**config.mk**
```make
export PLATFORM = asap7
export DESIGN_NAME = mips_cpu_bus_lsu
export DESIGN_NICKNAME = d
export VERILOG_FILES = /design/src/rtl/mips_cpu_bus_lsu.sv
export SDC_FILE = /design/constraint.sdc
export NUM_CORES = 1
export LEC_CHECK = 0
export CAP_MARGIN = 20
export CORE_MARGIN = 1.5
export CORE_UTILIZATION = 57
export CORNER = TC
export DETAILED_ROUTE_END_ITERATION = 7
export DONT_BUFFER_PORTS = 1
export MAX_ROUTING_LAYER = M5
export PLACE_DENSITY = 0.78
export RECOVER_POWER = 50
export SYNTH_ARGS = -nofsm -noshare
export SYNTH_HDL_FRONTEND = slang
export SYNTH_SLANG_ARGS = --single-unit
```
**constraint.sdc**
```tcl
# times in ps, capacitances in fF
create_clock -name clk -period 245 [get_ports clk]
set_input_delay 0 -clock clk [delete_from_list [all_inputs] [get_ports clk]]
set_output_delay 0 -clock clk [all_outputs]
set_load 3 [all_outputs]
```
**src/rtl/mips_cpu_bus_lsu.sv**
```systemverilog
// Load/store unit between the CPU datapath and an Avalon-style memory bus, one request in flight.
// Latency: store resp_valid 2 cycles after handshake (+ waitrequest stalls); load 2+READ_LATENCY (+ stalls).
// Backpressure: req_ready only in IDLE; bus command held while waitrequest=1; response held until resp_ready.
//
// Ports:
//   clk, reset                  clock and synchronous active-high reset
//   req_valid/req_ready         request handshake; req_we, req_op, req_addr, req_wdata captured on handshake
//   resp_valid/resp_ready       response handshake; resp_rdata (extended load data), resp_err
//   address, read, write        word-aligned bus address and command strobes (never both high)
//   byteenable, writedata       active lanes and lane-placed store data
//   waitrequest, readdata       slave stall and read data (READ_LATENCY cycles after read acceptance)
//
// Parameters: ADDR_W (bus address width), READ_LATENCY (1..4).
// Optional feature macro: MIPS_LSU_ALIGN_CHECK_EN -- when defined, misaligned H/HU/W requests are
// reported as errors without a bus cycle; when undefined, low address bits below the access size are ignored.

module mips_cpu_bus_lsu #(
   parameter int ADDR_W       = 32,
   parameter int READ_LATENCY = 1
) (
   input  logic              clk,
   input  logic              reset,
   input  logic              req_valid,
   output logic              req_ready,
   input  logic              req_we,
   input  logic [2:0]        req_op,
   input  logic [ADDR_W-1:0] req_addr,
   input  logic [31:0]       req_wdata,
   output logic              resp_valid,
   input  logic              resp_ready,
   output logic [31:0]       resp_rdata,
   output logic              resp_err,
   output logic [ADDR_W-1:0] address,
   output logic              read,
   output logic              write,
   output logic [3:0]        byteenable,
   output logic [31:0]       writedata,
   input  logic              waitrequest,
   input  logic [31:0]       readdata
);

   typedef enum logic [1:0] {
      S_IDLE = 2'd0,
      S_CMD  = 2'd1,
      S_DATA = 2'd2,
      S_RESP = 2'd3
   } state_t;

   state_t state, state_nxt;

   // captured request
   logic [ADDR_W-1:0] addr_q;
   logic [3:0]        be_q;
   logic [31:0]       wd_q;
   logic [2:0]        op_q;
   logic              we_q;
   logic [1:0]        lo_q;
   logic [1:0]        cnt_q;
   logic [31:0]       rdata_q;
   logic              err_q;

   // request decode
   logic              accept;
   logic              op_legal;
   logic              misalign;
   logic              req_bad;
   logic [3:0]        be_nxt;
   logic [31:0]       wd_nxt;
   logic [31:0]       load_ext;
   logic [7:0]        lane_b;
   logic [15:0]       lane_h;

   assign accept = req_valid & req_ready;

   always_comb begin
      op_legal = 1'b0;
      case (req_op)
         3'b000, 3'b001, 3'b011: op_legal = 1'b1;
         // unsigned variants only make sense for loads
         3'b100, 3'b101:         op_legal = ~req_we;
         default:                op_legal = 1'b0;
      endcase
   end

`ifdef MIPS_LSU_ALIGN_CHECK_EN
   always_comb begin
      misalign = 1'b0;
      case (req_op[1:0])
         2'b01:   misalign = req_addr[0];
         2'b11:   misalign = (req_addr[1:0] != 2'b00);
         default: misalign = 1'b0;
      endcase
   end
`else
   assign misalign = 1'b0;
`endif

   assign req_bad = ~op_legal | misalign;

   always_comb begin
      be_nxt = 4'b1111;
      wd_nxt = req_wdata;
      case (req_op[1:0])
         2'b00: begin
            be_nxt = 4'b0001 << req_addr[1:0];
            wd_nxt = {4{req_wdata[7:0]}};
         end
         2'b01: begin
            be_nxt = req_addr[1] ? 4'b1100 : 4'b0011;
            wd_nxt = {2{req_wdata[15:0]}};
         end
         default: begin
            be_nxt = 4'b1111;
            wd_nxt = req_wdata;
         end
      endcase
   end

   // Lane selection: halfword uses only addr[1], so an odd halfword address
   // (allowed when the alignment check is off) still lands on a legal lane.
   assign lane_b = readdata[{lo_q, 3'b000} +: 8];
   assign lane_h = readdata[{lo_q[1], 4'b0000} +: 16];

   always_comb begin
      load_ext = readdata;
      case (op_q)
         3'b000:  load_ext = {{24{lane_b[7]}}, lane_b};
         3'b100:  load_ext = {24'd0, lane_b};
         3'b001:  load_ext = {{16{lane_h[15]}}, lane_h};
         3'b101:  load_ext = {16'd0, lane_h};
         default: load_ext = readdata;
      endcase
   end

   // state register
   always_ff @(posedge clk) begin
      if (reset) begin
         state <= S_IDLE;
      end else begin
         state <= state_nxt;
      end
   end

   // next-state logic
   always_comb begin
      state_nxt = state;
      case (state)
         S_IDLE: begin
            if (accept) begin
               state_nxt = req_bad ? S_RESP : S_CMD;
            end
         end
         S_CMD: begin
            if (!waitrequest) begin
               state_nxt = we_q ? S_RESP : S_DATA;
            end
         end
         S_DATA: begin
            if (cnt_q == 2'd0) begin
               state_nxt = S_RESP;
            end
         end
         S_RESP: begin
            if (resp_ready) begin
               state_nxt = S_IDLE;
            end
         end
         default: state_nxt = S_IDLE;
      endcase
   end

   // outputs decoded from registered state only; reset is folded into
   // req_ready so the unit never advertises readiness during reset
   always_comb begin
      req_ready  = (state == S_IDLE) & ~reset;
      resp_valid = (state == S_RESP);
      read       = (state == S_CMD) & ~we_q;
      write      = (state == S_CMD) &  we_q;
   end

   // datapath registers
   always_ff @(posedge clk) begin
      if (reset) begin
         addr_q  <= '0;
         be_q    <= '0;
         wd_q    <= '0;
         op_q    <= '0;
         we_q    <= 1'b0;
         lo_q    <= '0;
         cnt_q   <= '0;
         rdata_q <= '0;
         err_q   <= 1'b0;
      end else begin
         case (state)
            S_IDLE: begin
               if (accept) begin
                  op_q    <= req_op;
                  we_q    <= req_we;
                  lo_q    <= req_addr[1:0];
                  err_q   <= req_bad;
                  rdata_q <= '0;
                  // rejected requests leave the bus-facing registers untouched
                  if (!req_bad) begin
                     addr_q <= {req_addr[ADDR_W-1:2], 2'b00};
                     be_q   <= be_nxt;
                     wd_q   <= wd_nxt;
                  end
               end
            end
            S_CMD: begin
               if (!waitrequest) begin
                  cnt_q <= 2'(READ_LATENCY - 1);
               end
            end
            S_DATA: begin
               if (cnt_q != 2'd0) begin
                  cnt_q <= cnt_q - 2'd1;
               end else begin
                  rdata_q <= load_ext;
               end
            end
            S_RESP: begin
               // clear so rdata/err read as zero between responses
               if (resp_ready) begin
                  rdata_q <= '0;
                  err_q   <= 1'b0;
               end
            end
            default: begin
            end
         endcase
      end
   end

   assign address    = addr_q;
   assign byteenable = be_q;
   assign writedata  = wd_q;
   assign resp_rdata = rdata_q;
   assign resp_err   = err_q;

endmodule
```
; ---- Word-level counts from Yosys, hierarchy flattened
; Cells that the tools add are included.
[word_totals]
inputBits = 105
word_cells = 78
out_inout_bits = 105
regBits = 109
[classes]
bitwise = 8
n_eq_ne = 17
mux = 22
shifts = 3
reduce_logical = 17
add_sub_neg = 1
[op_table]
columns = op, n
row1 = case mux 32 bit (4 select lines), 1
row2 = two-way mux 32 bit, 3
row3 = case mux 32 bit (3 select lines), 1
row4 = case mux 32 bit (2 select lines), 1
row5 = variable part select 32 x 6 -> 16 bit, 1
row6 = variable part select 32 x 6 -> 8 bit, 1
row7 = two-way mux 2 bit, 7
row8 = "equality test 3 bit, second input constant", 4
row9 = "!= test 2 bit, second input constant", 5
row10 = AND reduction 3 bit, 3
row11 = case mux 2 bit (4 select lines), 1
row12 = case mux 4 bit (2 select lines), 1
row13 = AND reduction 4 bit, 2
row14 = "equality test 3 x 1 -> 1 bit, second input constant", 2
row15 = logical NOT 2 bit, 3
row16 = logical NOT 3 bit, 2
row17 = nonzero test 2 bit, 3
row18 = AND 1 bit, 4
row19 = "equality test 2 x 1 -> 1 bit, second input constant", 2
row20 = "equality test 2 bit, second input constant", 2
row21 = two-way mux 4 bit, 1
row22 = inverter 1 bit, 4
row23 = case mux 1 bit (2 select lines), 2
row24 = case mux 2 bit (2 select lines), 1
row25 = 9 further kinds, 11

; ---- Longest topological paths before layout
; Gate-level depths: netlist (run 1).
[depth]
depth_word = 6
ltp_mapped = 8
ltp_nobuf = 5

; ---- Least setup slack after synthesis (run 1)
; OpenSTA, ideal clock, no wires.
[synth_timing]
kind = flip-flop to flip-flop
from = reg state[1]
to = reg rdata_q[10] (netlist: resp_rdata[10])
arrival_time_ps = 263.3
period_less_slack_ps = 269.0
stages_incl_launch_ff = 7
setup_slack_ps = -24.0
path_buffers = 1
required_time_ps = 239.3
setup_ps = 5.7
path_cell_list = DFFHQNx1 -> INVx1 -> OA211x2 -> OR4x1 -> BUFx3 -> AO32x1 -> OA21x2
[synth_between]
elab_chain_cells = 5
word_cells_on_any_way = 11
cone_classes = 5 x eq/ne / 1 x mux / 2 x bitwise / 3 x reduce/logical
[synth_rtl]
columns = item, line
row1 = from (decl), 49  ; state_t state, state_nxt;
row2 = from (signal assigned), 140  ; state <= state_nxt;
row3 = logical NOT 2 bit, "175, 194"
row4 = AND 1 bit, 175  ; req_ready = (state == S_IDLE) & ~reset;
row5 = AND 1 bit, 73  ; assign accept = req_valid & req_ready;
row6 = != test 2 bit (no line), --
row7 = AND reduction 4 bit (no line), --
row8 = to (signal assigned), 219  ; rdata_q <= load_ext;
row9 = to (decl), 59  ; logic [31:0] rdata_q;
; Parallel ways exist; a longest one is shown, timed or not.
; A chain may end at the register's enable or synchronous reset.

; ---- Worst setup path after layout (run 1)
[layout_timing]
from = reg state[1]
to = reg rdata_q[8] (netlist: resp_rdata[8])
; Same word-level chain as after synthesis.

==> results of run 1 <==
==> path summary, 6_finish.rpt <==
check	cells after the start	slack (ps)	startpoint	endpoint
worst min register to register	1	57	writedata[22]$_SDFFE_PP0P_	writedata[22]$_SDFFE_PP0P_
worst min-delay path	1	-79	reset	resp_rdata[31]$_SDFFE_PP0P_
worst max-delay path	8	-35	state[1]$_SDFFE_PP0P_	resp_rdata[8]$_SDFFE_PP0P_
worst max register to register	8	-35	state[1]$_SDFFE_PP0P_	resp_rdata[8]$_SDFFE_PP0P_
==> metrics by stage <==
step	total power (uW)	instances
floorplan	973	652
global placement	1020	728
detailed placement	1020	728
CTS	1450	919
global route	1550	1018
finish	1520	1018
==> report_power, final <==
part	leakage, uW	internal (uW)	switching [uW]
Combinational	0.0788	269	281
Sequential	0.0242	588	21.5
Clock	0.00324	174	187
Total	0.106	1030	490
==> cell type report <==
class | instances | share of cell area [%]
timing repair buffer | 315 | 24.6
sequential | 109 | 28.9
tie | 2 | 0.0795
clock buffer | 12 | 1.81
tap | 86 | 2.28
multi-input combinational | 366 | 36.9
inverter | 124 | 5.01
clock inverter | 4 | 0.517
==> flip-flops by register name, summed over array words and instances, names as in the netlist <==
signal      cells
resp_rdata     32
writedata      32
address        30
byteenable      4
op_q            3
cnt_q           2
lo_q            2
state           2
resp_err        1
we_q            1
==> cell usage after synthesis <==
cell | count | area share, %
OAI21x1 | 6 | 0.86
OR4x1 | 3 | 0.38
BUFx4f | 2 | 0.29
TIELOx1 | 1 | 0.054
AOI21x1 | 5 | 0.72
AO221x1 | 4 | 0.72
AOI22x1 | 17 | 3.0
AND2x2 | 30 | 3.2
BUFx6f | 3 | 0.54
OA21x2 | 35 | 4.4
AOI211x1 | 26 | 5.6
NOR2x2 | 1 | 0.18
AO21x1 | 31 | 3.3
BUFx2 | 42 | 3.8
BUFx12f | 1 | 0.32
OR3x1 | 53 | 5.7
BUFx3 | 4 | 0.43
OR2x2 | 13 | 1.4
AND4x1 | 2 | 0.25
DFFHQNx1 | 109 | 39
AO32x1 | 19 | 2.7
AO22x1 | 10 | 1.6
AND3x1 | 6 | 0.64
AO21x2 | 1 | 0.13
OA211x2 | 77 | 11
NAND2x1 | 15 | 1.6
NOR2x1 | 9 | 0.97
AO222x2 | 2 | 0.43
INVx1 | 124 | 6.7
==> worst max-delay path, stage by stage, from the launching register on <==
cell and delay [ps]:
DFFHQNx1 65, BUFx3 24, BUFx6f 17, OR3x1 20
INVx1 13, OR4x2 53, BUFx6f 26, AO32x1 32
OA21x2 25
==> kinds of logic (layout without fill, tap and decap cells) <==
family                 after synthesis  count (layout)  share of synthesized area [%]
other                                1               2                         0.0537
AOI/OAI and AO/OA                  233             233                           34.6
DFF                                109             109                           39.0
and+or+nand+nor                    132             133                           14.3
buffers and inverters              176             455                           12.0
==> repair_timing <==
item / CTS / global route
setup buffers: 14 / 4
pin swaps: 16 / 36
cloned: 7 / 3
hold buffers: 155 / 93
resized for setup: 37 / 23
endpoints found under the hold margin: 109 / 73
setup endpoints to repair: 100 / 107
==> per-layer routing <==
layer	up-vias	GRT usage [%]	wire length (um)
M7	-	-	0
M3	860	24.6	1330
M1	2814	-	-
M6	0	-	0
M5	0	5.16	178
M2	4051	22.9	767
M4	166	7.93	447
==> metrics.yaml, run 1 <==
timing:
  finalSetupViolations: 104
  rsz0062_at_grt: "yes"
  period_needed_ps: 280
  fin_tns_setup_ps: -2479
  fin_crit_sh_pct: 114
  worst_clock_skew_ps: 5.03
  fmax_mhz: 3570
  maxSlewViolCount: 0
  worst_pin_slew_ps: 114
  final-hold-violation-count: 33
  timing.hold.ws_ps: -78.5
  setup_slack_ps: -34.9
  relSlewSlack_pct: 64.5
finish:
  design_area_um2: 110
  area_delta_synth_final_pct: 35.2
  final_common_cell: "BUFx2"
  final_nets: 1032
  fillers: 520
  multi_input_area_um2: 40.6
  final_cell_mix: "BUFx2, INVx1, DFFHQNx1"
  seqCellArea_um2: 31.8
  drive_gt1_share_pct: 54.1
  num_antenna_cells: 0
  fin_util_pct: 79.4
detailed_routing:
  wirelength_mm: 2.72
  wl_per_cell_um: 2.67
  postRouteAntennaNets: 0
  avgViaCountPerCell: 7.75
  drc_errors: 0
  drt-initial-drc-count: 203
  drtPass1Iterations: 4
  vias: 7891
synthesis:
  syn_inst: 651
  yosysSeqAreaShare_pct: 39.0
  avgSynthCellArea_um2: 0.125
  synth.yosys.warnings: 1
  syn_area_um2: 81.4
  yosysUniqueCellTypes: 29
  ys_seq_elements: 109
setup_path:
  required_ps: 312
  criticalPathCategory: "flop to flop"
  worst_ep_arrival_time_ps: 347
  path_max_fanout: 7
  endpoint_kind: "flop"
  crit_path_start_kind: "flop"
global_route:
  grt_max_degree: 47
  grt_pass1_wl_mm: 3.55
  track_usage_pct: 16.1
  grt-ovfl-total: 0
  grt_pass1_vias: 6588
placement:
  dp_hpwl_mm: 1.57
  placed_cell_area_um2: 84.2
  portBuffers: 0
  dpl_worst_slack_ps: -31.0
  place.gp.congestion: 0.638
pwr:
  peakVddDrop_mv: 7.04
  leakage_uw: 0.106
  cellPowerDensity_nw_per_um2: 13800
clocking:
  clock-root-buffer: "BUFx4"
  clk_latency_ps: 68
  path_clk_slew_ps: 33
  cts.path.max_buffers: 2
  cts.sinks: 109
  h-tree-depth: 3
  cts-buffers-inserted: 9
  cts_tree: "done"
floorplan:
  die_w_um: 15.0
  fp.dieH_um: 15.0
  placementRows: 43
  ios: 210
  fp.dieArea_um2: 224
  fp.coreArea_um2: 139
  initial_core_util_pct: 58.8
worst_hold_path:
  hp-class: "primary input to flop"
status:
  violations: "hold timing, setup timing"
  outcome: "finished, violations left"
flow_run:
  maxCapViolations: 0
(Power assumes the default switching activity.)
==> inputs of run 2 (changes only) <==
--- a/config.mk
+++ b/config.mk
@@ -17,3 +17,4 @@
 export SYNTH_ARGS = -nofsm -noshare
 export SYNTH_HDL_FRONTEND = slang
 export SYNTH_SLANG_ARGS = --single-unit
+export TNS_END_PERCENT = 5
==> run 2 against run 1 <==
Net effect:
- largest cell class unchanged
- clock-buffer cell count rose by 2
- the flow finishes with violations (setup timing)
- global-route usage fell by 0.25 points
- non-clock buffer count rose by 55
- highest routed layer unchanged
==> metrics.yaml, run 2 (same netlist as run 1, synthesis figures left out) <==
floorplan:
  initial_core_util_pct: 58.8
  ios: 210
  placementRows: 43
  fp.dieArea_um2: 224
  die_w_um: 15.0
  fp.coreArea_um2: 139
  fp.dieH_um: 15.0
clocking:
  cts_tree: "done"
  cts.sinks: 109
  h-tree-depth: 3
  cts.path.max_buffers: 2
  clock-root-buffer: "BUFx4"
  cts-buffers-inserted: 9
  path_clk_slew_ps: 33
  clk_latency_ps: 68
setup_path:
  critPathLaunch: "state[1]$_SDFFE_PP0P_"
  endpoint_kind: "flop"
  path_cells: "BUFx6f, INVx2, OA211x2, OR4x2, BUFx6f, AO32x1, OA21x2"
  slowest_delay_ps: 64
  worstReg2RegStart: "state[1]$_SDFFE_PP0P_"
  r2r_end: "resp_rdata[11]$_SDFFE_PP0P_"
  cpMostUsedCell: "BUFx6f"
  reg2regPathDepth: 7
  reg2reg_slack_ps: -32
  required_ps: 311
  path_max_fanout: 5
  path_delay_family: "compound AO/OA/AOI/OAI gates"
  crit_path_start_kind: "flop"
  worst_ep_arrival_time_ps: 343
  crit_buf_inv: 3
  criticalPathCategory: "flop to flop"
  cp_slowest_cell: "DFFHQNx1"
detailed_routing:
  wl_per_cell_um: 2.66
  m2_length_um: 767
  drt-initial-drc-count: 240
  wirelength_mm: 2.85
  drtPass1Iterations: 4
  vias: 8125
  highest_layer: "M5"
  drc_errors: 0
  wl_m4_um: 456
  wl_m3_mm: 1.43
  postRouteAntennaNets: 0
  avgViaCountPerCell: 7.58
finish:
  final_cell_mix: "BUFx2, INVx1, DFFHQNx1"
  fin_util_pct: 80.3
  final_nets: 1086
  fillers: 491
  area_delta_synth_final_pct: 36.7
  final_common_cell: "BUFx2"
  drive_gt1_share_pct: 56.1
  num_antenna_cells: 0
placement:
  place.gp.congestion: 0.660
  portBuffers: 0
  dp_hpwl_mm: 1.59
pwr:
  cellPowerDensity_nw_per_um2: 13400
  leakage_uw: 0.103
  peakVddDrop_mv: 7.56
timing:
  setup_slack_ps: -31.6
  worst_pin_slew_ps: 196
  relSlewSlack_pct: 38.9
  worst_clock_skew_ps: 4.66
  timing.hold.ws_ps: 0.258
  maxSlewViolCount: 0
  final-hold-violation-count: 0
  finalSetupViolations: 104
  period_needed_ps: 277
  fin_crit_sh_pct: 113
  rsz0062_at_grt: "yes"
  fmax_mhz: 3620
global_route:
  grt-ovfl-total: 0
  grt_pass1_wl_mm: 3.49
  grt_pass1_vias: 6469
  track_usage_pct: 15.8
  grt_max_degree: 49
worst_hold_path:
  min_from: "req_op[1]"
  min_to: "writedata[22]$_SDFFE_PP0P_"
  hp-class: "primary input to flop"
  whs_path_depth: 4
flow_run:
  maxCapViolations: 0
status:
  outcome: "finished, violations left"
  violations: "setup timing"
run 2: changes by cell type in the layout (fill, tap and decap cells not counted), sizes merged:
cell | previous run | this run
INV | 127 | 125
OR2 | 14 | 13
BUF | 327 | 384
run 2: routing by layer:
metal | GRT usage, % | up-vias
M7 | - | -
M1 | - | 2921
M3 | 24.7 | 904
M5 | 5.36 | 0
M6 | - | 0
M4 | 7.74 | 200
M2 | 21.8 | 4100
run 2: worst register-to-register path, delay by kind of cell, from the launching register on:
kind / cells / stage delay, ps
simple gates: 1 / 57
compound gates: 3 / 96
buf+inv: 3 / 58
flops: 1 / 64
run 2: how the worst max path moves through the flow:
stage	to	slack (ps)	depth (start not counted)
6_report	resp_rdata[11]$_SDFFE_PP0P_	-32	7
5_1_grt	resp_rdata[11]$_SDFFE_PP0P_	-33	7
4_1_cts	resp_rdata[8]$_SDFFE_PP0P_	-24	8
3_5_place_dp	resp_rdata[8]$_SDFFE_PP0P_	-33	7
3_3_place_gp	resp_rdata[16]$_SDFFE_PP0P_	-27	8
2_1_floorplan	resp_rdata[10]$_SDFFE_PP0P_	-18	6
run 2: final cells by class:
class / count / area [um2] / area share (%)
sequential: 109 / 31.8 / 28.6
clock buffer: 14 / 2.00 / 1.80
tie: 2 / 0.0875 / 0.0786
timing repair buffer: 370 / 29.0 / 26.0
clock inverter: 2 / 0.394 / 0.354
tap: 86 / 2.51 / 2.25
inverter: 124 / 5.48 / 4.93
multi-input combinational: 365 / 40.0 / 36.0
run 2: what timing repair did:
| action | CTS | global route |
|---|---|---|
| pin swaps | 33 | 34 |
| setup buffers | 3 | 2 |
| gates resized for setup | 11 | 10 |
| endpoints found under the setup margin | 104 | 104 |
| hold buffers | 152 | 167 |
| hold endpoints to repair | 109 | 74 |
| cloned | 0 | 2 |
run 2: metrics by stage:
stage / instances / TNS, ps / power [uW] / setup slack (ps) / instance area [um2]
floorplan: 652 / -564 / 969 / -17.9 / 81.6
global placement: 730 / -1070 / 1020 / -27.1 / 84.3
detailed placement: 730 / -1343 / 1030 / -33.4 / 84.3
CTS: 901 / -918 / 1400 / -24.5 / 98.4
global route: 1072 / -2448 / 1520 / -33.2 / 111
finish: 1072 / -1975 / 1490 / -31.6 / 111
run 2: report_power, final:
part / switching (uW) / internal [uW]
Sequential: 21.8 / 588
Combinational: 283 / 253
Clock: 182 / 161
Total: 487 / 1000
==> inputs of run 3 (changes only) <==
--- a/config.mk
+++ b/config.mk
@@ -7,12 +7,13 @@
 export LEC_CHECK = 0
 export CAP_MARGIN = 20
 export CORE_MARGIN = 1.5
-export CORE_UTILIZATION = 57
+export CORE_UTILIZATION = 59
 export CORNER = TC
+export CTS_BUF_LIST = BUFx8_ASAP7_75t_R
 export DETAILED_ROUTE_END_ITERATION = 7
 export DONT_BUFFER_PORTS = 1
 export MAX_ROUTING_LAYER = M5
-export PLACE_DENSITY = 0.78
+export PLACE_DENSITY = 0.8
 export RECOVER_POWER = 50
 export SYNTH_ARGS = -nofsm -noshare
 export SYNTH_HDL_FRONTEND = slang
==> run 3 against run 2 <==
Net effect:
- the flow finishes with violations (hold timing, setup timing)
- clock skew decreased by 0.58 ps
- final cell count down 16%
- fmax fell by 0.30%
- die area shrank 2.7%
- sequential cell count unchanged
- via count down 13%
- wire length decreased by 18%
- clock-buffer cell count down 2
- critical path type unchanged
==> metrics.yaml, run 3 (same netlist as run 1, synthesis figures left out) <==
status:
  outcome: "finished, violations left"
  violations: "hold timing, setup timing"
setup_path:
  criticalPathCategory: "flop to flop"
  worst_ep_arrival_time_ps: 325
  path_cells: "BUFx3, OR3x1, INVx1, OR4x1, BUFx6f, BUFx12f, AOI22x1, AOI211x1"
  endpoint_kind: "flop"
  path_max_fanout: 8
  reg2reg_slack_ps: -32
  crit_buf_inv: 4
  required_ps: 293
  r2r_end: "resp_rdata[23]$_SDFFE_PP0P_"
  slowest_delay_ps: 73
  cp_slowest_cell: "DFFHQNx1"
  worstReg2RegStart: "state[1]$_SDFFE_PP0P_"
  crit_path_start_kind: "flop"
  path_delay_family: "buffers and inverters"
  reg2regPathDepth: 8
timing:
  worst_pin_slew_ps: 113
  maxSlewViolCount: 0
  setup_slack_ps: -32.4
  rsz0062_at_grt: "yes"
  timing.hold.ws_ps: -60.8
  fmax_mhz: 3600
  worst_clock_skew_ps: 4.07
  fin_crit_sh_pct: 113
  relSlewSlack_pct: 64.6
  final-hold-violation-count: 33
  finalSetupViolations: 84
  fin_tns_setup_ps: -1112
  period_needed_ps: 277
finish:
  area_delta_synth_final_pct: 21.7
  final_cell_mix: "BUFx2, INVx1, DFFHQNx1"
  final_nets: 916
  seqCellArea_um2: 31.8
  final_common_cell: "BUFx2"
  fillers: 576
  num_antenna_cells: 0
  multi_input_area_um2: 40.2
  drive_gt1_share_pct: 46.8
global_route:
  grt_max_degree: 44
  grt-ovfl-total: 0
  grt_pass1_wl_mm: 3.47
  grt_pass1_vias: 6548
  track_usage_pct: 16.5
floorplan:
  fp.coreArea_um2: 136
  fp.dieArea_um2: 217
  initial_core_util_pct: 59.8
  ios: 210
  fp.dieH_um: 14.7
  placementRows: 43
  die_w_um: 14.7
pwr:
  peakVddDrop_mv: 6.73
  p_clk_share_pct: 24.8
  leakage_uw: 0.0908
  power_switching_uw: 458
  p_int_uw: 987
  p_seq_share_pct: 42.3
  netSwitchingFraction_pct: 31.7
  comb_power_share_pct: 32.9
  cellPowerDensity_nw_per_um2: 14600
worst_hold_path:
  min_to: "resp_err$_SDFFE_PP0P_"
  hp-class: "primary input to flop"
  whs_path_depth: 1
  min_from: "reset"
placement:
  portBuffers: 0
  dp_hpwl_mm: 1.59
  place.gp.congestion: 0.659
  dpl_worst_slack_ps: -29.4
detailed_routing:
  avgViaCountPerCell: 7.88
  wl_m3_mm: 1.08
  postRouteAntennaNets: 0
  drtPass1Iterations: 4
  drc_errors: 0
  wirelength_mm: 2.35
  wl_per_cell_um: 2.60
  m2_length_um: 664
  drt-initial-drc-count: 200
  wl_m4_um: 454
  vias: 7108
clocking:
  cts-buffers-inserted: 9
  clock-root-buffer: "BUFx8"
  path_clk_slew_ps: 22
  cts.sinks: 109
  clk_latency_ps: 56
  cts_tree: "done"
  cts.path.max_buffers: 2
  h-tree-depth: 3
flow_run:
  maxCapViolations: 0
[run 3: changes by cell type in the layout (fill, tap and decap cells not counted), sizes merged]
cell,previous run,this run
INV,125,128
BUF,384,212
CKINVDC,1,0
[run 3: area by class of cell]
cell class	count	share of cell area [%]
Clock buffer	12	2.12
Clock inverter	4	0.368
Inverter	124	5.52
Multi-Input combinational cell	365	40.6
Sequential cell	109	32.1
Tap cell	86	2.53
Tie cell	2	0.0883
Timing Repair Buffer	200	16.7
[run 3: repair_timing]
item	in CTS	in global routing
setup buffers	1	1
resized for setup	12	5
hold buffers	144	7
setup endpoints to repair	100	103
endpoints found under the hold margin	108	39
cloned	1	0
pin swaps	37	13
[run 3: power groups by stage]
| stage | Sequential (uW) | Clock, uW | Combinational (uW) |
|---|---|---|---|
| floorplan | 629 | 0 | 340 |
| global placement | 631 | 0 | 400 |
| detailed placement | 632 | 0 | 405 |
| CTS | 611 | 359 | 463 |
| global route | 612 | 375 | 491 |
| finish | 611 | 359 | 475 |
[run 3: stage by stage]
stage	util [%]	hold WS (ps)	cells	cell area [um2]	total power [uW]
5_1_grt	72.8	-63.7	902	99.1	1480
3_5_place_dp	62.2	0.805	732	84.6	1040
4_1_cts	72.2	-61.7	894	98.2	1430
6_report	72.8	-60.8	902	99.1	1440
2_1_floorplan	-	10.8	652	81.6	969
3_3_place_gp	62.2	0.570	732	84.6	1030
[run 3: how the worst max path moves through the flow]
stage	from	to	slack [ps]	cells past startpoint
finish	state[1]$_SDFFE_PP0P_	resp_rdata[23]$_SDFFE_PP0P_	-32	8
global route	state[1]$_SDFFE_PP0P_	resp_rdata[22]$_SDFFE_PP0P_	-40	8
floorplan	state[1]$_SDFFE_PP0P_	resp_rdata[10]$_SDFFE_PP0P_	-18	6
global placement	state[1]$_SDFFE_PP0P_	resp_rdata[23]$_SDFFE_PP0P_	-22	8
CTS	state[1]$_SDFFE_PP0P_	resp_rdata[23]$_SDFFE_PP0P_	-29	8
detailed placement	state[1]$_SDFFE_PP0P_	resp_rdata[23]$_SDFFE_PP0P_	-29	8
[run 3: worst register-to-register path, stage by stage (launching register included)]
cell	delay [ps]
DFFHQNx1	73
BUFx3	31
OR3x1	20
INVx1	12
OR4x1	43
BUFx6f	27
BUFx12f	27
AOI22x1	17
AOI211x1	20
[run 3: routing by layer]
layer  share of wire [%]  global-route usage, %  vias up
M6                     0                      -        0
M3                    46                   25.5      786
M1                     -                      -     2581
M4                    19                   8.64      145
M7                     0                      -        -
M2                    28                   23.2     3596
M5                   6.5                   4.85        0
